--- config.mk ---
export PLATFORM = ihp-sg13g2
export DESIGN_NAME = muldiv_unit
export DESIGN_NICKNAME = d
export VERILOG_FILES = /design/src/rtl/muldiv_unit.sv
export SDC_FILE = /design/constraint.sdc
export NUM_CORES = 1
export LEC_CHECK = 0
export BUFFER_PORTS_ARGS = -buffer_cell sg13g2_buf_2
export CORE_MARGIN = 20
export CORE_UTILIZATION = 35
export DETAILED_ROUTE_END_ITERATION = 10
export PLACE_DENSITY = 0.53
export REMOVE_ABC_BUFFERS = 1
export SYNTH_ARGS = -nofsm -noshare
export SYNTH_HDL_FRONTEND = slang
export SYNTH_SLANG_ARGS = --single-unit
--- constraint.sdc ---
create_clock -name clk -period 3.7 [get_ports clk]
set_input_delay 0.74 -clock clk [delete_from_list [all_inputs] [get_ports clk]]
set_output_delay 0.74 -clock clk [all_outputs]
set_load 0.005 [all_outputs]
--- src/rtl/muldiv_unit.sv ---
// muldiv_unit: iterative multiply/divide unit that owns the HI/LO registers.
//
// Ports:
//   clk      - single clock, all state changes on the rising edge
//   reset    - synchronous, active-high
//   start    - begin an operation (sampled only in IDLE)
//   op       - 00 multu, 01 mult, 10 divu, 11 div
//   a, b     - multiplicand/dividend and multiplier/divisor
//   mthi     - write a into HI (IDLE only, lower priority than start)
//   mtlo     - write a into LO (IDLE only, lower priority than start)
//   busy     - operation in progress, core stalls while high
//   done     - one-cycle pulse when HI/LO hold the new result
//   divzero  - last completed divide had a zero divisor (cleared by start)
//   hi, lo   - architectural HI/LO registers
//
// A signed operation is run on operand magnitudes and the sign is fixed up
// in the FIX state, so HI/LO only ever show the final result.
module muldiv_unit #(
    parameter int WIDTH = 32
) (
    input  logic             clk,
    input  logic             reset,
    input  logic             start,
    input  logic [1:0]       op,
    input  logic [WIDTH-1:0] a,
    input  logic [WIDTH-1:0] b,
    input  logic             mthi,
    input  logic             mtlo,
    output logic             busy,
    output logic             done,
    output logic             divzero,
    output logic [WIDTH-1:0] hi,
    output logic [WIDTH-1:0] lo
);

    localparam int CNT_W = $clog2(WIDTH);

    typedef enum logic [1:0] {
        IDLE = 2'd0,
        CALC = 2'd1,
        FIX  = 2'd2
    } state_t;

    state_t state, state_next;

    logic [CNT_W-1:0]   count;
    logic               is_div;
    logic               neg_res;
    logic               neg_rem;
    logic               b_zero;
    logic [WIDTH-1:0]   a_raw;
    logic [WIDTH-1:0]   opnd;
    logic [2*WIDTH-1:0] acc;

    logic               sign_a;
    logic               sign_b;
    logic [WIDTH-1:0]   mag_a;
    logic [WIDTH-1:0]   mag_b;
    logic [WIDTH:0]     mul_sum;
    logic [2*WIDTH-1:0] mul_next;
    logic [WIDTH:0]     rem_sh;
    logic [WIDTH:0]     diff;
    logic               q_bit;
    logic [WIDTH-1:0]   rem_new;
    logic [2*WIDTH-1:0] div_next;

    function automatic logic [WIDTH-1:0] neg_word(input logic [WIDTH-1:0] v,
                                                  input logic n);
        return n ? -v : v;
    endfunction

    function automatic logic [2*WIDTH-1:0] neg_wide(input logic [2*WIDTH-1:0] v,
                                                    input logic n);
        return n ? -v : v;
    endfunction

    // Operand magnitudes; op[0] marks the signed variants.
    assign sign_a = op[0] & a[WIDTH-1];
    assign sign_b = op[0] & b[WIDTH-1];
    assign mag_a  = neg_word(a, sign_a);
    assign mag_b  = neg_word(b, sign_b);

    // Shift-add step: multiplier sits in the low half and is consumed LSB first
    // while the partial product grows in from the top.
    assign mul_sum  = {1'b0, acc[2*WIDTH-1:WIDTH]} + (acc[0] ? {1'b0, opnd} : '0);
    assign mul_next = {mul_sum, acc[WIDTH-1:1]};

    // Restoring divide step: remainder in the high half, dividend bits shift
    // out of the low half while quotient bits shift in.
    assign rem_sh   = {acc[2*WIDTH-1:WIDTH], acc[WIDTH-1]};
    assign diff     = rem_sh - {1'b0, opnd};
    assign q_bit    = ~diff[WIDTH];
    assign rem_new  = q_bit ? diff[WIDTH-1:0] : rem_sh[WIDTH-1:0];
    assign div_next = {rem_new, acc[WIDTH-2:0], q_bit};

    always_ff @(posedge clk) begin
        if (reset) begin
            state <= IDLE;
        end else begin
            state <= state_next;
        end
    end

    always_comb begin
        state_next = state;
        case (state)
            IDLE:    if (start) state_next = CALC;
            CALC:    if (count == CNT_W'(WIDTH - 1)) state_next = FIX;
            FIX:     state_next = IDLE;
            default: state_next = IDLE;
        endcase
    end

    // Control and architectural registers.
    always_ff @(posedge clk) begin
        if (reset) begin
            busy    <= 1'b0;
            done    <= 1'b0;
            divzero <= 1'b0;
            hi      <= '0;
            lo      <= '0;
            count   <= '0;
        end else begin
            done <= 1'b0;
            case (state)
                IDLE: begin
                    if (start) begin
                        busy    <= 1'b1;
                        divzero <= 1'b0;
                        count   <= '0;
                    end else begin
                        if (mthi) hi <= a;
                        if (mtlo) lo <= a;
                    end
                end
                CALC: count <= count + CNT_W'(1);
                FIX: begin
                    busy <= 1'b0;
                    done <= 1'b1;
                    if (is_div && b_zero) begin
                        divzero <= 1'b1;
                        hi      <= a_raw;
                        lo      <= '1;
                    end else if (is_div) begin
                        hi <= neg_word(acc[2*WIDTH-1:WIDTH], neg_rem);
                        lo <= neg_word(acc[WIDTH-1:0], neg_res);
                    end else begin
                        {hi, lo} <= neg_wide(acc, neg_res);
                    end
                end
                default: ;
            endcase
        end
    end

    // Datapath registers; they are always loaded at start before use.
    always_ff @(posedge clk) begin
        case (state)
            IDLE: begin
                if (start) begin
                    is_div  <= op[1];
                    neg_res <= sign_a ^ sign_b;
                    neg_rem <= sign_a;
                    b_zero  <= (b == '0);
                    a_raw   <= a;
                    opnd    <= op[1] ? mag_b : mag_a;
                    acc     <= {{WIDTH{1'b0}}, (op[1] ? mag_a : mag_b)};
                end
            end
            CALC:    acc <= is_div ? div_next : mul_next;
            default: ;
        endcase
    end

endmodule

==> key figures, run 1 <==
Critical path
  • CP Launch Point: acc[0]
  • Reg-to-Reg Start: acc[0]
  • Reg2reg path depth: 18
  • Arr. time, crit path: 3.32 ns
  • Reg-to-reg endpoint: acc[61]
  • Worst Setup End Kind: flop
  • Required @ worst endpoint: 3.84 ns
  • Worst-path fanout max: 8
  • Critical Path Sink: acc[61]
  • R2R setup slack: around 0.53 ns
  • Worst setup SP type: flop
  • Crit Path Class: reg2reg

Final layout
  • Most common cell after layout, fill and taps aside: o21ai_1
  • Finished Layout Cells: 2,789
  • Fillers: roughly 6.1k
  • Synthesis-to-layout area growth: 9.21%
  • Fin area: 35,600 um2
  • Commonest non-fill, non-tap cells in the layout: 308 x o21ai_1, 268 x nand2_1, 240 x buf_1, 230 x nor2_1, 223 x a21oi_1
  • Share of cells above drive strength 1: 0.0753
  • # diodes: 0
  • # nets final: 2,859

Route
  • Mean routed wirelength per cell: 31.0 um
  • ANT nets after route: 0
  • Metal3 routed WL: 39.7 mm
  • Vias: 17.7k
  • Drc violations: 0
  • 1st-pass router iterations: 5
  • Number of vias per cell: 6.35
  • Routed length on Metal2: 43.4 mm
  • Initial drt markers: between 1k and 1.5k
  • Final WL: 86.6 mm
  • Metal4 wire len: between 3 and 4 mm

Clock network
  • Setup Buffers After CTS: 0
  • H-tree levels: 2
  • Hold buffer count at cts: 0
  • Clock sinks: 206
  • CTS tree: built
  • Number of CTS-inserted buffers: 31
  • Clock Latency Late Sink: 0.27 ns
  • Clk slew on worst S/H paths: 0.03 ns
  • Clock buffer depth: 3
  • Post-CTS Resized: 0
  • CTS Root Cell: buf_16

Timing
  • Actual slew at the worst max-slew pin: 0.590 ns
  • Setup ws final: 0.526 ns
  • Hold WS: 0.286 ns
  • RSZ-0062 raised after global routing: no
  • Final setup fails: 0
  • Slew Limit Fails: 0
  • Clock Skews: 0.0108 ns
  • Setup TNS Final: 0 ns
  • Max-fanout violation count: 0
  • Highest clock rate: approximately 0.32 GHz
  • Period minus WS final: roughly 3.2 ns
  • Final hold vios: 0
  • Rel. slew slack: 0.765
  • Final period utilization: 0.858

Min path
  • HP Class: reg2reg

Place
  • Post-Place Worst Slack: 0.443 ns
  • # port buffers: roughly 140
  • Dpl hpwl: ~72 mm
  • GPL Wtd Cong: ~0.52
  • Placed insts: 2,755
  • Placed Area: 34,100 um2

Floorplanning
  • Number of cell rows: 80
  • Io pins: 138
  • Die footprint: 119,000 um2
  • Die width: 345 um
  • Tapcell Cnt: 0
  • Die height: 345 um
  • Core area: 92,200 um2
  • Initial Utilization: 0.354

Pwr
  • P_leak: between 3 and 4 uW
  • Worst VDD drop: between 6 and 7 mV
  • Pwr dens: roughly 270 nW/um2

Global route
  • First-pass GRT wire length: 128 mm
  • Initial antenna violation count: 0
  • Vias in the first global route: 17.5k
  • Total grt overflow: 0
  • GRT Total Usage: 0.0928
  • Largest net degree at the start of global routing: 9

Yosys
  • Post-synthesis cell area: 32,600 um2
  • Avg Cell Area, Syn: 13.1 um2
  • Ys flop type: dfrbpq_1
  • Ys Warns: 1
  • Sequential area share after synthesis: 0.309
  • Yosys reg bits: around 200
  • Synth unique cells: 40
  • Cells after Synth: approximately 2.5k

Outcome
  • Status: completed

Run
  • # Max-Cap Violations: 0
==> per-stage QoR <==
stage           util  total power [uW]
3_5_place_dp   0.370              7560
4_1_cts        0.387              9610
3_3_place_gp   0.370              7520
5_1_grt        0.387             10200
2_1_floorplan      -              6400
6_report       0.387              9610
==> cell families after synthesis <==
family                    share of synthesized area
muxes                                        0.0272
and+or+nand+nor                               0.220
AOI/OAI and AO/OA                             0.229
DFF                                           0.309
other                                      0.000222
buffers and inverters                         0.111
xor gates and xnor gates                      0.103
==> where the power goes <==
group          internal [uW]  total, uW  switching (uW)
sequential              3540       3880             346
combinational           1460       3710            2250
clock                   1300       2020             722
==> sequential cells by signal, summed over array words and instances (netlist names), 2 cells and up <==
signal / flops
hi: 32
opnd: 32
a_raw: 32
acc: 64
state: 2
count: 5
lo: 32
==> critical path, cell delays in order, from the launching register on <==
cell,delay (ns)
dfrbpq_1,0.24
buf_1,0.22
buf_1,0.22
buf_1,0.15
buf_1,0.13
buf_1,0.15
o21ai_1,0.07
nand3_1,0.07
a21oi_1,0.08
a221oi_1,0.39
or2_1,0.21
nand4_1,0.17
a22oi_1,0.16
a21o_1,0.17
a221oi_1,0.12
or3_1,0.18
a21oi_1,0.09
nor3_1,0.06
or4_1,0.21
==> how the worst min path moves through the flow <==
stage | startpoint | endpoint | slack (ns) | cells past startpoint
final | a_raw[10] | a_raw[10] | 0.29 | 2
after floorplan | a_raw[16] | a_raw[16] | 0.26 | 2
after CTS | a_raw[17] | a_raw[17] | 0.28 | 2
after global routing | a_raw[23] | a_raw[23] | 0.30 | 2
after global placement | a_raw[16] | a_raw[16] | 0.27 | 2
after detailed placement | a_raw[17] | a_raw[17] | 0.28 | 2
==> final cells by class <==
class | instances | area, um2 | area share
flip-flops and latches | 206 | 10100 | 0.283
tie cells | 206 | 1500 | 0.0420
inverters | 109 | 599 | 0.0168
clock inverters | 1 | 7.26 | 0.000204
multi-input cells | 1854 | 18900 | 0.531
repair buffers | 380 | 3030 | 0.0849
clock buffers | 33 | 1500 | 0.0420
==> cells in the mapped netlist (3+ instances only) <==
library cell,count,share of area
o21ai_1,308,0.086
nand2_1,268,0.060
nor2_1,230,0.051
a21oi_1,223,0.062
buf_1,211,0.047
dfrbpq_1,206,0.31
xnor2_1,166,0.074
inv_1,106,0.018
a22oi_1,85,0.028
a221oi_1,81,0.036
xor2_1,66,0.029
nand2b_1,51,0.014
buf_2,49,0.014
mux2_1,49,0.027
buf_4,44,0.020
nor2b_1,44,0.012
and2_1,36,0.010
a21o_1,33,0.013
nand3_1,33,0.0092
nor3_1,33,0.0092
nor4_1,23,0.0077
or2_1,19,0.0053
nand4_1,16,0.0053
or4_1,16,0.0071
buf_8,15,0.011
nor4_2,14,0.0093
or3_1,14,0.0054
nand3b_1,12,0.0047
and3_1,11,0.0043
a21oi_2,9,0.0040
and4_1,4,0.0018
inv_2,3,0.00067
nand2_2,3,0.0010
nor3_2,3,0.0015
==> metal layers <==
metal,vias up,track usage,part of all wire
Metal2,8181,0.220,0.50
Metal4,6,0.00253,0.041
Metal5,-,0,0.00040
Metal3,541,0.155,0.46
Metal1,8992,-,-
No activity file was read; power rests on OpenSTA's default activity.
==> run 2, diff against run 1 <==
==> constraint.sdc (replaced) <==
create_clock -name clk -period 3.58 [get_ports clk]
set_input_delay 0.179 -clock clk [delete_from_list [all_inputs] [get_ports clk]]
set_output_delay 0.179 -clock clk [all_outputs]
set_load 0.005 [all_outputs]
==> key figures, run 2 (same netlist as run 1, synthesis figures left out) <==
Critical path
  • Crit Path Class: reg2reg
  • Critical Path Sink: hi[27]
  • Arr. time, crit path: 3.27 ns
  • R2R setup slack: approximately 0.44 ns
  • Slowest CP cell: o21ai_1
  • Crit path max-delay family: simple AND/OR/NAND/NOR gates
  • Critical Path Max Stage Delay: between 0.4 and 0.5 ns
  • Levels on crit path: 13
  • Worst Setup End Kind: flop
  • Critical-path cell list: or4_1, nor4_2, nand4_1, nor4_2, nand4_1, o21ai_1, nand2_2, nor3_2, a21oi_2, xnor2_1, a221oi_1, nand2_1, a21oi_1
  • Reg-to-reg endpoint: hi[27]
  • Worst-path fanout max: 8
  • Required @ worst endpoint: roughly 3.7 ns
  • CP Launch Point: acc[0]
  • Reg-to-Reg Start: acc[0]
  • Worst setup SP type: flop
  • WP buf/inv: 0
  • Reg2reg path depth: 13

Global route
  • First-pass GRT wire length: about 130 mm
  • Largest net degree at the start of global routing: 9
  • Total grt overflow: 0
  • Initial antenna violation count: 0
  • GRT Total Usage: 0.0937
  • Vias in the first global route: 17.9k

Timing
  • Final hold vios: 0
  • Highest clock rate: 0.319 GHz
  • Max-fanout violation count: 0
  • Period minus WS final: 3.14 ns
  • Final setup fails: 0
  • Final period utilization: 0.876
  • Rel. slew slack: 0.715
  • Actual slew at the worst max-slew pin: 0.714 ns
  • Setup ws final: 0.445 ns
  • Slew Limit Fails: 0
  • Setup TNS Final: 0 ns
  • RSZ-0062 raised after global routing: no
  • Hold WS: 0.133 ns
  • Clock Skews: 0.00995 ns

Route
  • Number of vias per cell: 6.40
  • Mean routed wirelength per cell: 31.1 um
  • Final WL: 86.5 mm
  • 1st-pass router iterations: 5
  • Drc violations: 0
  • Vias: 17.8k
  • Initial drt markers: between 1k and 1.5k
  • ANT nets after route: 0

Clock network
  • Clk slew on worst S/H paths: roughly 0.02 ns
  • Post-CTS Resized: 0
  • Clock Latency Late Sink: 0.27 ns
  • Hold buffer count at cts: 0
  • Setup Buffers After CTS: 0
  • CTS Root Cell: buf_16
  • H-tree levels: 2
  • CTS tree: built
  • Clock sinks: 206
  • Number of CTS-inserted buffers: 31
  • Clock buffer depth: 3

Pwr
  • Pwr dens: 281 nW/um2
  • Worst VDD drop: 22.2 mV
  • P_leak: about 3.7 uW
  • Power Total: approximately 10000 uW

Final layout
  • Max reg flops: 64
  • Fin util: 0.386
  • Synthesis-to-layout area growth: 9.08%
  • Share of cells above drive strength 1: 0.0758
  • # nets final: ~2.9k
  • Biggest register: acc
  • # diodes: 0
  • Most common cell after layout, fill and taps aside: o21ai_1
  • Commonest non-fill, non-tap cells in the layout: 308 x o21ai_1, 268 x nand2_1, 233 x buf_1, 230 x nor2_1, 223 x a21oi_1

Floorplanning
  • Tapcell Cnt: 0
  • Io pins: 138
  • Initial Utilization: 0.354
  • Die footprint: 119,000 um2
  • Die height: 345 um
  • Core area: 92,200 um2
  • Die width: 345 um
  • Number of cell rows: 80

Min path
  • HP Class: in2reg
  • Hold path depth: 3

Place
  • GPL Wtd Cong: around 0.53
  • # port buffers: roughly 140
  • Post-Place Worst Slack: slightly below 0.5 ns
  • Dpl hpwl: a little over 70 mm

Run
  • # Max-Cap Violations: 0

Outcome
  • Status: completed
-- run 2: cell types whose count changed in the layout (fill, tap and decap cells not counted), sizes merged --
cell,delta
buf,-6
-- run 2: final cells by class --
type                            instances  area (um2)
Fill cell                            6041       56600
Multi-Input combinational cell       1854       18900
Sequential cell                       206       10100
Timing Repair Buffer                  374        2980
Clock buffer                           33        1500
Tie cell                              206        1500
Inverter                              109         599
Clock inverter                          1        7.26
-- run 2: worst min path at each step --
stage / start / to / slack (ns)
2_1_floorplan: reset / hi[16] / 0.23
3_3_place_gp: a_raw[16] / a_raw[16] / 0.27
3_5_place_dp: a_raw[2] / a_raw[2] / 0.28
4_1_cts: start / busy / 0.09
5_1_grt: start / busy / 0.10
6_report: start / busy / 0.13
-- run 2: metrics by stage --
stage                     instance area, um2  std cells
after global placement                 34100       2749
after CTS                              35600       2783
final                                  35600       2783
after detailed placement               34100       2749
after global routing                   35600       2783
after floorplan                        31100       2375
-- run 2: layer usage --
layer / vias to the layer above / global-route usage / wire (um)
Metal1: 8978 / - / -
Metal2: 8382 / 0.221 / 42700
Metal3: 445 / 0.159 / 40500
Metal4: 4 / 0.00107 / 3230
Metal5: - / 0 / 38
-- run 2: worst min-delay path, stage by stage --
cell	delay [ns]
buf_2	0.07
a21oi_1	0.07
nor3_1	0.04
-- run 2: power breakdown --
part	switching, uW	internal [uW]
combinational	2380	1510
clock	750	1340
sequential	346	3660
==> run 3, diff against run 2 <==
--- a/config.mk
+++ b/config.mk
@@ -8,6 +8,7 @@
 export BUFFER_PORTS_ARGS = -buffer_cell sg13g2_buf_2
 export CORE_MARGIN = 20
 export CORE_UTILIZATION = 35
+export CTS_BUF_LIST = sg13g2_buf_8
 export DETAILED_ROUTE_END_ITERATION = 10
 export PLACE_DENSITY = 0.53
 export REMOVE_ABC_BUFFERS = 1
==> key figures, run 3 (same netlist as run 1, synthesis figures left out) <==
Timing
  • Final period utilization: 0.870
  • Highest clock rate: 0.321 GHz
  • Setup ws final: 0.467 ns
  • Setup TNS Final: 0 ns
  • Final setup fails: 0
  • Slew Limit Fails: 0
  • Max-fanout violation count: 0
  • Actual slew at the worst max-slew pin: slightly above 0.7 ns
  • Final hold vios: 0
  • Clock Skews: 0.00971 ns
  • Period minus WS final: slightly above 3 ns
  • RSZ-0062 raised after global routing: no
  • Rel. slew slack: 0.715

Final layout
  • Max reg flops: 64
  • Fin area: 34,900 um2
  • # diodes: 0
  • Synthesis-to-layout area growth: 6.96%
  • Fin util: 0.379
  • Most common cell after layout, fill and taps aside: o21ai_1
  • Share of cells above drive strength 1: 0.0768
  • # nets final: 2,854
  • Finished Layout Cells: 2,786
  • Fillers: around 6k
  • Biggest register: acc
  • Commonest non-fill, non-tap cells in the layout: 308 x o21ai_1, 268 x nand2_1, 233 x buf_1, 230 x nor2_1, 223 x a21oi_1

Critical path
  • Worst setup SP type: flop
  • Critical Path Max Stage Delay: 0.40 ns
  • Worst Setup End Kind: flop
  • Arr. time, crit path: 3.28 ns
  • WP buf/inv: 0
  • Crit path max-delay family: simple AND/OR/NAND/NOR gates
  • Slowest CP cell: o21ai_1
  • Reg-to-reg endpoint: hi[27]
  • R2R setup slack: 0.47 ns
  • Required @ worst endpoint: 3.75 ns
  • Crit Path Class: reg2reg
  • Reg-to-Reg Start: acc[0]
  • Worst-path fanout max: 8
  • Critical-path cell list: or4_1, nor4_2, nand4_1, nor4_2, nand4_1, o21ai_1, nand2_2, nor3_2, a21oi_2, xnor2_1, a221oi_1, nand2_1, a21oi_1
  • Reg2reg path depth: 13

Floorplanning
  • Die width: ~350 um
  • Tapcell Cnt: 0
  • Core area: 92,200 um2
  • Io pins: ~140
  • Number of cell rows: 80
  • Die height: 345 um
  • Initial Utilization: 0.354
  • Die footprint: 119,000 um2

Global route
  • Initial antenna violation count: 0
  • First-pass GRT wire length: about 130 mm
  • Total grt overflow: 0
  • Largest net degree at the start of global routing: 9
  • Vias in the first global route: 17.9k
  • GRT Total Usage: 0.0934

Min path
  • WHS Endpoint: hi[29]
  • Hold path depth: 2
  • Hold_sp: reset
  • HP Class: in2reg

Place
  • Placed insts: 2,749
  • # port buffers: approximately 140
  • Post-Place Worst Slack: 0.483 ns
  • GPL Wtd Cong: 0.526
  • Placed Area: 34,100 um2
  • Dpl hpwl: ~72 mm

Clock network
  • Clock buffer depth: 3
  • Number of CTS-inserted buffers: 32
  • Clock sinks: between 200 and 250
  • Clock Latency Late Sink: 0.30 ns
  • CTS Root Cell: buf_8
  • Setup Buffers After CTS: 0
  • Hold buffer count at cts: 0
  • Post-CTS Resized: 0
  • H-tree levels: 2
  • Clk slew on worst S/H paths: 0.04 ns
  • CTS tree: built

Route
  • Vias: 17.8k
  • Initial drt markers: 985
  • Number of vias per cell: 6.38
  • 1st-pass router iterations: 4
  • ANT nets after route: 0
  • Final WL: 86.5 mm
  • Mean routed wirelength per cell: 31.1 um
  • Drc violations: 0

Pwr
  • Combinational power share: 0.421
  • Switch Pwr: about 3400 uW
  • Internal power: slightly below 6000 uW
  • Sequential share of power: 0.433
  • Pwr dens: around 260 nW/um2
  • Switching share of total power: 0.366
  • Clock network power share: 0.146
  • P_leak: 3.68 uW
  • Worst VDD drop: 7.31 mV

Run
  • # Max-Cap Violations: 0

Outcome
  • Status: completed
run 3: how the worst max path moves through the flow:
stage,endpoint,cells past startpoint,startpoint
after global routing,hi[27],13,acc[0]
after CTS,hi[27],13,acc[0]
after detailed placement,hi[27],13,acc[0]
final,hi[27],13,acc[0]
after floorplan,opnd[25],5,state[0]
after global placement,hi[27],13,acc[0]
run 3: final cells by class:
cell class,count,area (um2),area share
Clock inverter,4,32.7,0.000936
Sequential cell,206,10100,0.289
Clock buffer,33,778,0.0223
Tie cell,206,1500,0.0428
Timing Repair Buffer,374,2980,0.0855
Inverter,109,599,0.0172
Multi-Input combinational cell,1854,18900,0.542
run 3: power by group through the flow:
stage / clock network, uW / registers [uW] / logic, uW
4_1_cts: 1350 / 3990 / 3840
2_1_floorplan: 0 / 4130 / 2480
6_report: 1340 / 3990 / 3890
5_1_grt: 1450 / 4040 / 4280
3_5_place_dp: 0 / 4020 / 3820
3_3_place_gp: 0 / 4020 / 3800
run 3: worst reg2reg max path, stage by stage, from the launching register on:
cell and delay (ns):
dfrbpq_1 0.23, or4_1 0.29, nor4_2 0.23, nand4_1 0.32, nor4_2 0.23, nand4_1 0.34
o21ai_1 0.40, nand2_2 0.15, nor3_2 0.24, a21oi_2 0.11, xnor2_1 0.12, a221oi_1 0.16
nand2_1 0.08, a21oi_1 0.09
run 3: through the flow:
step | hold WS (ns) | total power (uW)
5_1_grt | 0.0626 | 9770
3_5_place_dp | 0.276 | 7840
2_1_floorplan | 0.232 | 6610
3_3_place_gp | 0.273 | 7810
4_1_cts | 0.0633 | 9190
6_report | 0.0905 | 9220
run 3: per-layer routing:
metal / vias up / wire (um) / share of wire / GRT usage
Metal3: 422 / 40600 / 0.47 / 0.160
Metal4: 2 / 2850 / 0.033 / 0.00110
Metal2: 8353 / 43000 / 0.50 / 0.218
Metal5: - / 7 / 0.000081 / 0
Metal1: 8990 / - / - / -
